$ cat src/rtl/pb_sequence_detector.sv
// Debounced push-button sequence detector: millisecond-tick debounce, press edges,
// and a three-state FSM that recognises PRESS_COUNT consecutive presses of one button.
module pb_sequence_detector #(
    parameter int NUM_BUTTONS   = 4,
    parameter int PRESS_COUNT   = 3,
    parameter int TICK_DIV      = 50000,
    parameter int DEBOUNCE_LEN  = 10,
    parameter int TIMEOUT_TICKS = 2000,
    localparam int BW = (NUM_BUTTONS > 1) ? $clog2(NUM_BUTTONS) : 1,
    localparam int CW = $clog2(PRESS_COUNT + 1)
) (
    input  logic                   CLOCK_50_I,
    input  logic                   resetn,
    input  logic [NUM_BUTTONS-1:0] PUSH_BUTTON_N_I,
    output logic [NUM_BUTTONS-1:0] pb_status_o,
    output logic [NUM_BUTTONS-1:0] pb_edge_o,
    output logic [1:0]             state_o,
    output logic [BW-1:0]          button_o,
    output logic [CW-1:0]          count_o,
    output logic                   match_o,
    output logic                   timeout_o,
    output logic                   display_o
);

    localparam int DW         = (TICK_DIV > 1) ? $clog2(TICK_DIV) : 1;
    localparam int TW         = (TIMEOUT_TICKS > 0) ? $clog2(TIMEOUT_TICKS + 1) : 1;
    localparam bit SINGLE     = (PRESS_COUNT == 1);
    localparam bit TIMEOUT_EN = (TIMEOUT_TICKS != 0);

    typedef enum logic [1:0] {
        S_IDLE     = 2'd0,
        S_COUNTING = 2'd1,
        S_DISPLAY  = 2'd2
    } state_t;

    logic [DW-1:0]                          r_div;
    logic                                   r_tick;
    logic [NUM_BUTTONS-1:0][DEBOUNCE_LEN-1:0] r_shift;
    logic [NUM_BUTTONS-1:0]                 w_pressed;
    logic [NUM_BUTTONS-1:0]                 w_any_sample;
    logic [NUM_BUTTONS-1:0]                 r_status;
    logic [NUM_BUTTONS-1:0]                 r_edge;

    state_t        r_state;
    state_t        w_state_nxt;
    logic [BW-1:0] r_button;
    logic [BW-1:0] w_button_nxt;
    logic [CW-1:0] r_count;
    logic [CW-1:0] w_count_nxt;
    logic [CW-1:0] w_cnt_inc;
    logic [TW-1:0] r_to_cnt;
    logic [TW-1:0] w_to_nxt;
    logic [TW-1:0] w_to_inc;
    logic          r_match;
    logic          w_match_nxt;
    logic          r_timeout;
    logic          w_timeout_nxt;
    logic          w_edge_any;
    logic [BW-1:0] w_edge_idx;
    logic          w_own_edge;

    assign w_pressed = ~PUSH_BUTTON_N_I;

    // Debounce tick: one-cycle pulse every TICK_DIV clocks
    always_ff @(posedge CLOCK_50_I or negedge resetn) begin
        if (!resetn) begin
            r_div  <= '0;
            r_tick <= 1'b0;
        end else if (r_div == DW'(TICK_DIV - 1)) begin
            r_div  <= '0;
            r_tick <= 1'b1;
        end else begin
            r_div  <= r_div + DW'(1);
            r_tick <= 1'b0;
        end
    end

    // Per-button sample history, shifted once per tick
    always_ff @(posedge CLOCK_50_I or negedge resetn) begin
        if (!resetn) begin
            r_shift <= '0;
        end else if (r_tick) begin
            for (int i = 0; i < NUM_BUTTONS; i++) begin
                r_shift[i] <= (r_shift[i] << 1'b1) | DEBOUNCE_LEN'(w_pressed[i]);
            end
        end
    end

    // Any pressed sample in the window keeps the button pressed
    always_comb begin
        w_any_sample = '0;
        for (int i = 0; i < NUM_BUTTONS; i++) begin
            w_any_sample[i] = |r_shift[i];
        end
    end

    // Debounced level and its rising edge; r_status doubles as the previous-status buffer
    always_ff @(posedge CLOCK_50_I or negedge resetn) begin
        if (!resetn) begin
            r_status <= '0;
            r_edge   <= '0;
        end else begin
            r_status <= w_any_sample;
            r_edge   <= w_any_sample & ~r_status;
        end
    end

    // Edge arbitration: lowest index wins, tracked-button edge flagged separately
    always_comb begin
        w_edge_any = |r_edge;
        w_edge_idx = '0;
        for (int i = NUM_BUTTONS - 1; i >= 0; i--) begin
            if (r_edge[i]) begin
                w_edge_idx = BW'(i);
            end else begin
                w_edge_idx = w_edge_idx;
            end
        end
        w_own_edge = |(r_edge & (NUM_BUTTONS'(1'b1) << r_button));
        w_cnt_inc  = r_count + CW'(1);
        w_to_inc   = r_to_cnt + TW'(1);
    end

    // FSM state and sequence registers
    always_ff @(posedge CLOCK_50_I or negedge resetn) begin
        if (!resetn) begin
            r_state   <= S_IDLE;
            r_button  <= '0;
            r_count   <= '0;
            r_to_cnt  <= '0;
            r_match   <= 1'b0;
            r_timeout <= 1'b0;
        end else begin
            r_state   <= w_state_nxt;
            r_button  <= w_button_nxt;
            r_count   <= w_count_nxt;
            r_to_cnt  <= w_to_nxt;
            r_match   <= w_match_nxt;
            r_timeout <= w_timeout_nxt;
        end
    end

    // FSM next-state logic
    always_comb begin
        w_state_nxt   = r_state;
        w_button_nxt  = r_button;
        w_count_nxt   = r_count;
        w_to_nxt      = r_to_cnt;
        w_match_nxt   = 1'b0;
        w_timeout_nxt = 1'b0;
        case (r_state)
            S_IDLE: begin
                if (w_edge_any) begin
                    w_button_nxt = w_edge_idx;
                    w_count_nxt  = CW'(1);
                    w_to_nxt     = '0;
                    if (SINGLE) begin
                        w_state_nxt = S_DISPLAY;
                        w_match_nxt = 1'b1;
                    end else begin
                        w_state_nxt = S_COUNTING;
                    end
                end else begin
                    w_state_nxt = S_IDLE;
                end
            end
            S_COUNTING: begin
                if (w_own_edge) begin
                    w_to_nxt = '0;
                    if (w_cnt_inc >= CW'(PRESS_COUNT)) begin
                        w_state_nxt = S_DISPLAY;
                        w_count_nxt = CW'(PRESS_COUNT);
                        w_match_nxt = 1'b1;
                    end else begin
                        w_count_nxt = w_cnt_inc;
                    end
                end else if (w_edge_any) begin
                    w_button_nxt = w_edge_idx;
                    w_count_nxt  = CW'(1);
                    w_to_nxt     = '0;
                end else if (r_tick && TIMEOUT_EN) begin
                    // Counter parks at the limit until the next sequence clears it
                    if (w_to_inc >= TW'(TIMEOUT_TICKS)) begin
                        w_state_nxt   = S_IDLE;
                        w_count_nxt   = '0;
                        w_to_nxt      = TW'(TIMEOUT_TICKS);
                        w_timeout_nxt = 1'b1;
                    end else begin
                        w_to_nxt = w_to_inc;
                    end
                end else begin
                    w_to_nxt = r_to_cnt;
                end
            end
            S_DISPLAY: begin
                if (w_edge_any) begin
                    w_button_nxt = w_edge_idx;
                    w_count_nxt  = CW'(1);
                    w_to_nxt     = '0;
                    if (SINGLE) begin
                        w_state_nxt = S_DISPLAY;
                        w_match_nxt = 1'b1;
                    end else begin
                        w_state_nxt = S_COUNTING;
                    end
                end else begin
                    w_state_nxt = S_DISPLAY;
                end
            end
            default: begin
                w_state_nxt  = S_IDLE;
                w_button_nxt = '0;
                w_count_nxt  = '0;
                w_to_nxt     = '0;
            end
        endcase
    end

    // FSM outputs, decoded from registers only
    always_comb begin
        pb_status_o = r_status;
        pb_edge_o   = r_edge;
        state_o     = r_state;
        button_o    = r_button;
        count_o     = r_count;
        match_o     = r_match;
        timeout_o   = r_timeout;
        display_o   = (r_state == S_DISPLAY);
    end

endmodule

$ cat config.mk
export PLATFORM = asap7
export DESIGN_NAME = pb_sequence_detector
export DESIGN_NICKNAME = d
export VERILOG_FILES = /design/src/rtl/pb_sequence_detector.sv
export SDC_FILE = /design/constraint.sdc
export NUM_CORES = 1
export LEC_CHECK = 0
export BUFFER_PORTS_ARGS = -buffer_cell BUFx2_ASAP7_75t_R
export CAP_MARGIN = 20
export CORE_UTILIZATION = 27
export CORNER = BC
export DETAILED_ROUTE_END_ITERATION = 6
export SYNTH_ARGS = -nofsm -noshare
export SYNTH_HDL_FRONTEND = slang
export SYNTH_SLANG_ARGS = --single-unit
$ cat constraint.sdc
# times in ps, capacitances in fF
create_clock -name CLOCK_50_I -period 650 [get_ports CLOCK_50_I]
set_input_delay 32.5 -clock CLOCK_50_I [delete_from_list [all_inputs] [get_ports CLOCK_50_I]]
set_output_delay 32.5 -clock CLOCK_50_I [all_outputs]
set_load 10 [all_outputs]
==> After elaboration in Yosys (flattened, before gate mapping) <==
Index checks and enable logic that the tools add are counted.
{ "totals": {"ff_bits": 84, "input_bits": 6, "wordCells": 86} }
{ "classes": {"reduce_logical": 11, "n_mux": 36, "n_lt_le_gt_ge": 2, "eq_ne": 11, "shift": 1, "bitwise": 8, "n_addsub": 3} }
{ "op_table": {"columns": ["op", "n"], "rows": [
  ["$mux 11", 5],
  ["$or 10x1->10", 4],
  ["$reduce_or 10->1", 4],
  ["$mux 2", 16],
  ["$pmux 11 s2", 1],
  ["$add 16x1->16 const B", 1],
  ["$eq 16x16->1 const B", 1],
  ["$mux 16", 1],
  ["$ne 3x3->1 const B", 4],
  ["$add 11x1->11 const B", 1],
  ["$ge 11x11->1 const B", 1],
  ["$mux 1", 10],
  ["$and 4x4->4", 2],
  ["$ne 4x4->1 const B", 2],
  ["$not 4->4", 2],
  ["$pmux 2 s2", 2],
  ["$reduce_or 4->1", 2],
  ["$pmux 2 s3", 1],
  ["$reduce_and 4->1", 1],
  ["$shl 1x2->4 const A", 1],
  ["$reduce_and 3->1", 1],
  ["$add 2x1->2 const B", 1],
  ["$eq 2x1->1 const B", 1],
  ["$eq 2x2->1 const B", 1],
  ["other kinds (6)", 6]
]} }

==> Depth between registers and ports, before layout <==
Gate-level depths: netlist of run 1.
{ "logic_depth": {"ltp_word": 7, "mapped_depth": 7, "ltp_nobuf": 5} }

==> Worst setup path before layout of run 1 <==
Ideal clock, no wire load.
{ "synth_timing": {"path_kind": "reg2reg", "startpoint": "register r_state[0] (netlist: state_o[0])", "endpoint": "register r_to_cnt[1]", "t_arrival_ps": 203.6, "path_buffers": 2, "path_stages_with_launch": 8, "path_slack_ps": 431.7, "setup_ps": 14.7, "period_less_slack_ps": 218.3, "cell_sequence": "DFFASRHQNx1 -> BUFx2 -> INVx1 -> AND3x1 -> BUFx2 -> AND2x2 -> AND4x1 -> AO21x1"} }
{ "synth_via": {"elab_chain_cells": 4, "elab_cells_between_ends": 8} }
{ "synth_rtl": {"columns": ["item", "line", "text"], "rows": [
  ["start: declaration", "44", "state_t r_state;"],
  ["start signal: assignment", "134", "r_state <= w_state_nxt;"],
  ["$eq 2x2->1 or $logic_not 2->1 (tied branches)", "151", "case (r_state)"],
  ["$reduce_or 2->1 (no source line)", null, null],
  ["$ne 2x1->1 (no source line)", null, null],
  ["$reduce_and 2->1 (no source line)", null, null],
  ["end signal: assignment", "137", "r_to_cnt <= w_to_nxt;"],
  ["end: declaration", "51", "logic [TW-1:0] r_to_cnt;"]
]} }
Parallel ways exist; a longest one is shown, timed or not.
A chain may end at the register's enable or synchronous reset.

==> out/metrics.yaml, run 1 <==
floorplan:
  rows: 53
  die_w_um: 16.6
  die-area_sq_um: 277
  initial_utilization: 0.277
  io_pins: 23
  fp.coreArea_sq_um: 209
  die_h_um: 16.6
pwr:
  p_per_area_nw_per_um2: 3720
  power.leakage_nw: 32.4
  ir_worst_vdd_uv: 1010
worst_setup_path:
  criticalPathCategory: "flop to flop"
  critical_path.slowest_cell: "INVx1"
  start_kind: "flop"
  path_max_fanout: 43
  crit_required_ps: 684
  critical-path-max-stage-delay_ps: 64
  endpoint_kind: "flop"
  crit_top_cell: "BUFx3"
  critPathArrivalTime_ps: 301
  crit_chain: "BUFx3 > INVx1 > BUFx3 > NAND2x1 > OA21x2"
  ff2ff_path_depth: 5
route:
  ant_nets: 0
  via_per_inst: 5.99
  drc: 0
  dr.pass1.iters: 4
  initialDrtViolationCount: 92
  vias: 3546
  routed_wl_um: 911
  wl_per_cell_um: 1.54
sta:
  fin_crit_ps: 266
  tightest_slew_ps: 142
  relSlewSlack: 0.558
  fin_setup_tns_ps: 0
  rsz0062_at_grt: "no"
  fmax_ghz: 3.75
  hold_viol: 0
  finClkSkew_ps: 3.52
  drv_slew: 0
  min_period_over_period: 0.410
  hold_ws_ps: 7.89
  setup_viol: 0
yosys:
  syn_area_sq_um: 57.9
  syn_inst: 375
  synthAdderAreaFrac: 0
  ys_seq_area_frac: 0.550
  synth_compound_area_frac: 0.156
  synth_cell_types: 28
  synth_top_area_frac: 0.550
  synthTopCellsByArea: "DFFASRHQNx1 (55%), OA21x2 (7.6%), NAND2x1 (7.4%), INVx1 (3.8%), OAI21x1 (2.8%)"
  synth_comb_area_leader: "simple AND/OR/NAND/NOR gates"
  yosys.area_share.simple: 0.200
  synthXorXnorAreaFrac: 0.0307
  ys_ff_latch: 84
  syn_area_per_cell_sq_um: 0.154
  yosysTopAreaCell: "DFFASRHQNx1"
  yosysWarnings: 1
clock_network:
  clk_pin_slew_ps: 21
  clock_path_buffers: 2
  htree_levels: 3
  clkLatencyLatePin_ps: 48
  cts_inserted_buffers: 9
  cts_root_buf: "BUFx4"
  postCtsSetupBuffers: 0
  clkSinkCount: 84
  cts_tree: "done"
layout:
  fill_cells: 942
  nNetsFinal: 487
  mostFrequentLayoutCells: "DFFASRHQNx1 (84), TIEHIx1 (84), INVx1 (50)"
  areaGrowthSynthToFinish_pct: 17.2
  drive_above_1_share: 0.257
  diodes: 0
  postLayoutCellArea_sq_um: 67.8
outcome:
  status: "completed"
flow_run:
  maxCapViolCount: 0
global_routing:
  grtUsageTotal: 0.0414
  grt_max_degree: 64
  grt_pass1_vias: 3299
  overflow: 0
  grt_pass1_wl_mm: 1.54
min_path:
  hold_depth: 4
  hold_class: "input pin to flop"
placement:
  post_dp_cell_area_sq_um: 65.0
  place_congestion: 0.524
  hpwl_um: 630
  io_buffer_count: 22
==> area by class of cell <==
class | instances | area [sq um] | share of cell area
inverters | 50 | 2.19 | 0.0323
tie cells | 84 | 3.67 | 0.0542
clock buffers | 12 | 1.50 | 0.0221
clock inverters | 4 | 0.846 | 0.0125
multi-input cells | 221 | 22.4 | 0.330
repair buffers | 31 | 2.30 | 0.0340
well taps | 106 | 3.09 | 0.0456
flip-flops and latches | 84 | 31.8 | 0.470
==> path summary, 6_finish.rpt <==
check / endpoint / slack [ps] / start
worst max-delay path: r_shift[14]$_DFFE_PN0P_ / 384 / r_tick$_DFF_PN0_
worst min-delay path: r_shift[30]$_DFFE_PN0P_ / 8 / PUSH_BUTTON_N_I[3]
worst max register to register: r_shift[14]$_DFFE_PN0P_ / 384 / r_tick$_DFF_PN0_
worst min register to register: r_shift[9]$_DFFE_PN0P_ / 40 / r_shift[8]$_DFFE_PN0P_
max in group asynchronous: r_shift[20]$_DFFE_PN0P_ / 539 / resetn
min in group asynchronous: timeout_o$_DFF_PN0_ / 13 / resetn
==> what timing repair did <==
item                                   4_1_cts  5_1_grt
gates resized for setup                      0        0
hold buffers                                 5        1
endpoints found under the hold margin       25        1
==> stage by stage <==
| step | std cells | util | power [mW] | setup WS, ps |
|---|---|---|---|---|
| final | 592 | 0.325 | 0.252 | 384 |
| after CTS | 591 | 0.325 | 0.255 | 394 |
| after detailed placement | 570 | 0.312 | 0.119 | 398 |
| after global routing | 592 | 0.325 | 0.261 | 379 |
| after floorplan | 458 | - | 0.114 | 432 |
| after global placement | 570 | 0.312 | 0.119 | 400 |
==> critical path, delay by kind of cell, from the launching register on <==
family	cells	cell delay (ps)
flip-flops	1	41
AO/OA/AOI/OAI	1	18
AND/OR/NAND/NOR	1	16
buffers and inverters	3	157
==> registers in the layout, summed over array words and instances, names as in the netlist <==
| name | cells |
|---|---|
| r_tick | 1 |
| timeout_o | 1 |
| pb_edge_o | 4 |
| count_o | 2 |
| r_shift | 40 |
| r_to_cnt | 11 |
| r_div | 16 |
| state_o | 2 |
| button_o | 2 |
| pb_status_o | 4 |
| match_o | 1 |
==> synthesized netlist by cell type <==
master       instances
INVx1               50
NAND2x1             49
OR4x1                9
AO32x1               4
OR2x2                1
TIEHIx1              1
OR3x1               10
OAI21x1             14
OR5x1                2
BUFx3                2
DFFASRHQNx1         84
NOR2x1               7
NOR3x1               1
XNOR2x2              1
OA21x2              43
AO21x1              14
AO31x2               2
BUFx2               17
XOR2x2               9
AOI21x1              2
AND4x1              12
NAND3x1              1
AND2x2              18
AND3x1              15
AO221x1              1
XNOR2x1              1
OA211x2              4
AND5x1               1
==> layer usage <==
metal  routed length [um]  global-route usage  vias up  part of all wire
M6                      0                   0        0                 0
M4                     60              0.0184       19             0.066
M1                      -                   -     1363                 -
M5                     11             0.00812        0             0.012
M3                    459              0.0819      122              0.50
M7                      0                   0        -                 0
M2                    380              0.0944     2042              0.42
==> cell families (layout without fill, tap and decap cells) <==
group,Yosys count,in the layout
DFF,84,84
other,1,84
xor gates and xnor gates,11,11
and+or+nand+nor,126,126
buffers and inverters,69,97
AOI/OAI and AO/OA,84,84
==> power breakdown <==
part | internal (mW) | switching (mW)
combinational | 0.00129 | 0.00880
sequential | 0.106 | 0
clock | 0.0627 | 0.0734
Note: power is estimated with default switching activity, not from simulation.
==> run 2, diff against run 1 <==
==> constraint.sdc (replaced) <==
# times in ps, capacitances in fF
create_clock -name CLOCK_50_I -period 270 [get_ports CLOCK_50_I]
set_input_delay 13.5 -clock CLOCK_50_I [delete_from_list [all_inputs] [get_ports CLOCK_50_I]]
set_output_delay 13.5 -clock CLOCK_50_I [all_outputs]
set_load 10 [all_outputs]
==> run 2 against run 1 <==
Net effect: the run now ends with negative hold slack unresolved; sequential share of layout area is 0.050 points lower; final area grew 0.11%; maximum frequency increased by 14%; first-iteration DRC count shrank 30%.
==> out/metrics.yaml, run 2 (synthesized netlist as in run 1, its figures left out) <==
outcome:
  status: "finished with violations"  # was completed
  violations: "negative hold slack"
route:
  vias: 3595  # was 3546
  ant_nets: 0  # unchanged
  wl_per_cell_um: 1.48  # was 1.54 um
  initialDrtViolationCount: 64  # was 92
  via_per_inst: 6.00  # was 5.99
  dr.pass1.iters: 2  # was 4
  drc: 0  # unchanged
  routed_wl_um: 888  # was 911 um
sta:
  tightest_slew_ps: 147  # was 142 ps
  min_period_over_period: 0.865  # was 0.410
  setup_viol: 0  # unchanged
  finClkSkew_ps: 3.64  # was 3.52 ps
  drv_slew: 0  # unchanged
  fin_crit_ps: 234  # was 266 ps
  hold_viol: 3  # was 0
  fmax_ghz: 4.28  # was 3.75 GHz
  relSlewSlack: 0.542  # was 0.558
  rsz0062_at_grt: "no"  # unchanged
  hold_ws_ps: -3.71  # was 7.89 ps
  fin_setup_tns_ps: 0  # unchanged
flow_run:
  maxCapViolCount: 0  # unchanged
placement:
  hpwl_um: 594  # was 630 um
  place_congestion: 0.514  # was 0.524
  io_buffer_count: 22  # unchanged
worst_setup_path:
  endpoint_kind: "flop"  # unchanged
  critical-path-max-stage-delay_ps: 58  # was 64 ps
  worst-path-buf-inv: 0  # was 3
  critical-path-top-delay-family: "simple AND/OR/NAND/NOR gates"  # was buffers and inverters
  path_max_fanout: 9  # was 43
  r2r-start: "r_to_cnt[0]$_DFFE_PN0P_"  # was r_tick$_DFF_PN0_
  r2r_end: "count_o[0]$_DFFE_PN0P_"  # was r_shift[14]$_DFFE_PN0P_
  criticalPathCategory: "flop to flop"  # unchanged
  critPathArrivalTime_ps: 281  # was 301 ps
  reg2reg_slack_ps: 36  # was 384 ps
  critical_path.slowest_cell: "DFFASRHQNx1"  # was INVx1
  start_kind: "flop"  # unchanged
  ff2ff_path_depth: 5  # unchanged
  crit_required_ps: 317  # was 684 ps
  crit_chain: "OR4x1 > AND3x1 > OR4x1 > AO21x1 > OA211x2"  # was BUFx3 > INVx1 > BUFx3 > NAND2x1 > OA21x2
  crit_top_cell: "OR4x1"  # was BUFx3
global_routing:
  grt_pass1_vias: 3258  # was 3299
  overflow: 0  # unchanged
  grt_max_degree: 85  # was 64
  grt_pass1_wl_mm: 1.51  # was 1.54 mm
  grtUsageTotal: 0.0404  # was 0.0414
pwr:
  power_uw: 597  # was 252 uW
  p_per_area_nw_per_um2: 8790  # was 3720 nW/um^2
  ir_worst_vdd_uv: 2280  # was 1010 uV
  power.leakage_nw: 32.8  # was 32.4 nW
floorplan:
  die_h_um: 16.6  # unchanged
  io_pins: 23  # unchanged
  rows: 53  # unchanged
  die_w_um: 16.6  # unchanged
  fp.coreArea_sq_um: 209  # unchanged
  initial_utilization: 0.277  # unchanged
  die-area_sq_um: 277  # unchanged
clock_network:
  cts_inserted_buffers: 9  # unchanged
  clkLatencyLatePin_ps: 49  # was 48 ps
  cts_tree: "done"  # unchanged
  clk_pin_slew_ps: 20  # was 21 ps
  htree_levels: 3  # unchanged
  cts_root_buf: "BUFx4"  # unchanged
  clock_path_buffers: 2  # unchanged
  clkSinkCount: 84  # unchanged
layout:
  ff_latch_area_sq_um: 31.8  # unchanged
  diodes: 0  # unchanged
  nNetsFinal: 494  # was 487
  top_regs: "r_shift (40), r_div (16), r_to_cnt (11)"  # unchanged
  areaGrowthSynthToFinish_pct: 17.3  # was 17.2%
  drive_above_1_share: 0.268  # was 0.257
  fill_cells: 936  # was 942
  mostFrequentLayoutCells: "DFFASRHQNx1 (84), TIEHIx1 (84), INVx1 (50)"  # unchanged
  largest-register: "r_shift"  # unchanged
  largest_reg_flops: 40  # unchanged
  multi_input_area_sq_um: 22.4  # unchanged
min_path:
  hold_class: "input pin to async pin"  # was input pin to flop
==> run 2: cell types whose count changed in the layout (fill, tap and decap cells not counted), sizes merged <==
cell     before  now
BUF          43   50
CKINVDC       2    0
INV          52   54
==> run 2: report_power, final <==
group	switching, mW	internal (mW)	total [mW]
registers	0	0.256	0.256
clock network	0.167	0.147	0.315
logic	0.0215	0.00461	0.0261
total	0.189	0.408	0.597
==> run 2: stage by stage <==
stage	utilization	hold WS [ps]	setup WS [ps]	cells	area [sq um]
floorplan	-	-3.40	51.7	458	61.5
global placement	0.312	30.7	42.4	570	65.1
detailed placement	0.312	31.0	39.3	570	65.1
CTS	0.325	0.408	37.7	598	67.8
global route	0.325	0.175	32.0	599	67.9
finish	0.325	-3.71	36.4	599	67.9
==> run 2: layout make-up <==
class | instances | area share
clock buffer | 12 | 0.0221
tap | 106 | 0.0455
sequential | 84 | 0.469
multi-input combinational | 221 | 0.329
clock inverter | 4 | 0.00515
inverter | 50 | 0.0322
tie | 84 | 0.0541
timing repair buffer | 38 | 0.0423
==> run 2: per-layer routing <==
layer	global-route usage	vias to the layer above	wire length, um
M7	0	-	0
M6	0	0	0
M5	0.00986	0	15
M4	0.0177	17	59
M3	0.0772	125	437
M2	0.0936	2077	374
M1	-	1376	-
==> run 2: how the worst max path moves through the flow <==
stage                            startpoint  slack (ps)  depth (start not counted)                 endpoint
floorplan            state_o[0]$_DFFE_PN0P_          52                          7  r_to_cnt[1]$_DFFE_PN0P_
global placement    r_to_cnt[0]$_DFFE_PN0P_          42                          5  r_to_cnt[5]$_DFFE_PN0P_
detailed placement  r_to_cnt[0]$_DFFE_PN0P_          39                          5   count_o[0]$_DFFE_PN0P_
CTS                 r_to_cnt[0]$_DFFE_PN0P_          38                          5   count_o[0]$_DFFE_PN0P_
global route        r_to_cnt[0]$_DFFE_PN0P_          32                          5   count_o[0]$_DFFE_PN0P_
finish              r_to_cnt[0]$_DFFE_PN0P_          36                          5   count_o[0]$_DFFE_PN0P_
==> run 2: worst reg2reg max path, stage delays in order, from the launching register on <==
cell,delay [ps]
DFFASRHQNx1,58
OR4x1,48
AND3x1,21
OR4x1,48
AO21x1,33
OA211x2,24
==> run 2: what timing repair did <==
action,in CTS,in global routing
endpoints found under the hold margin,88,1
resized for setup,0,0
setup endpoints to repair,0,0
setup buffers,0,0
hold buffers,12,1
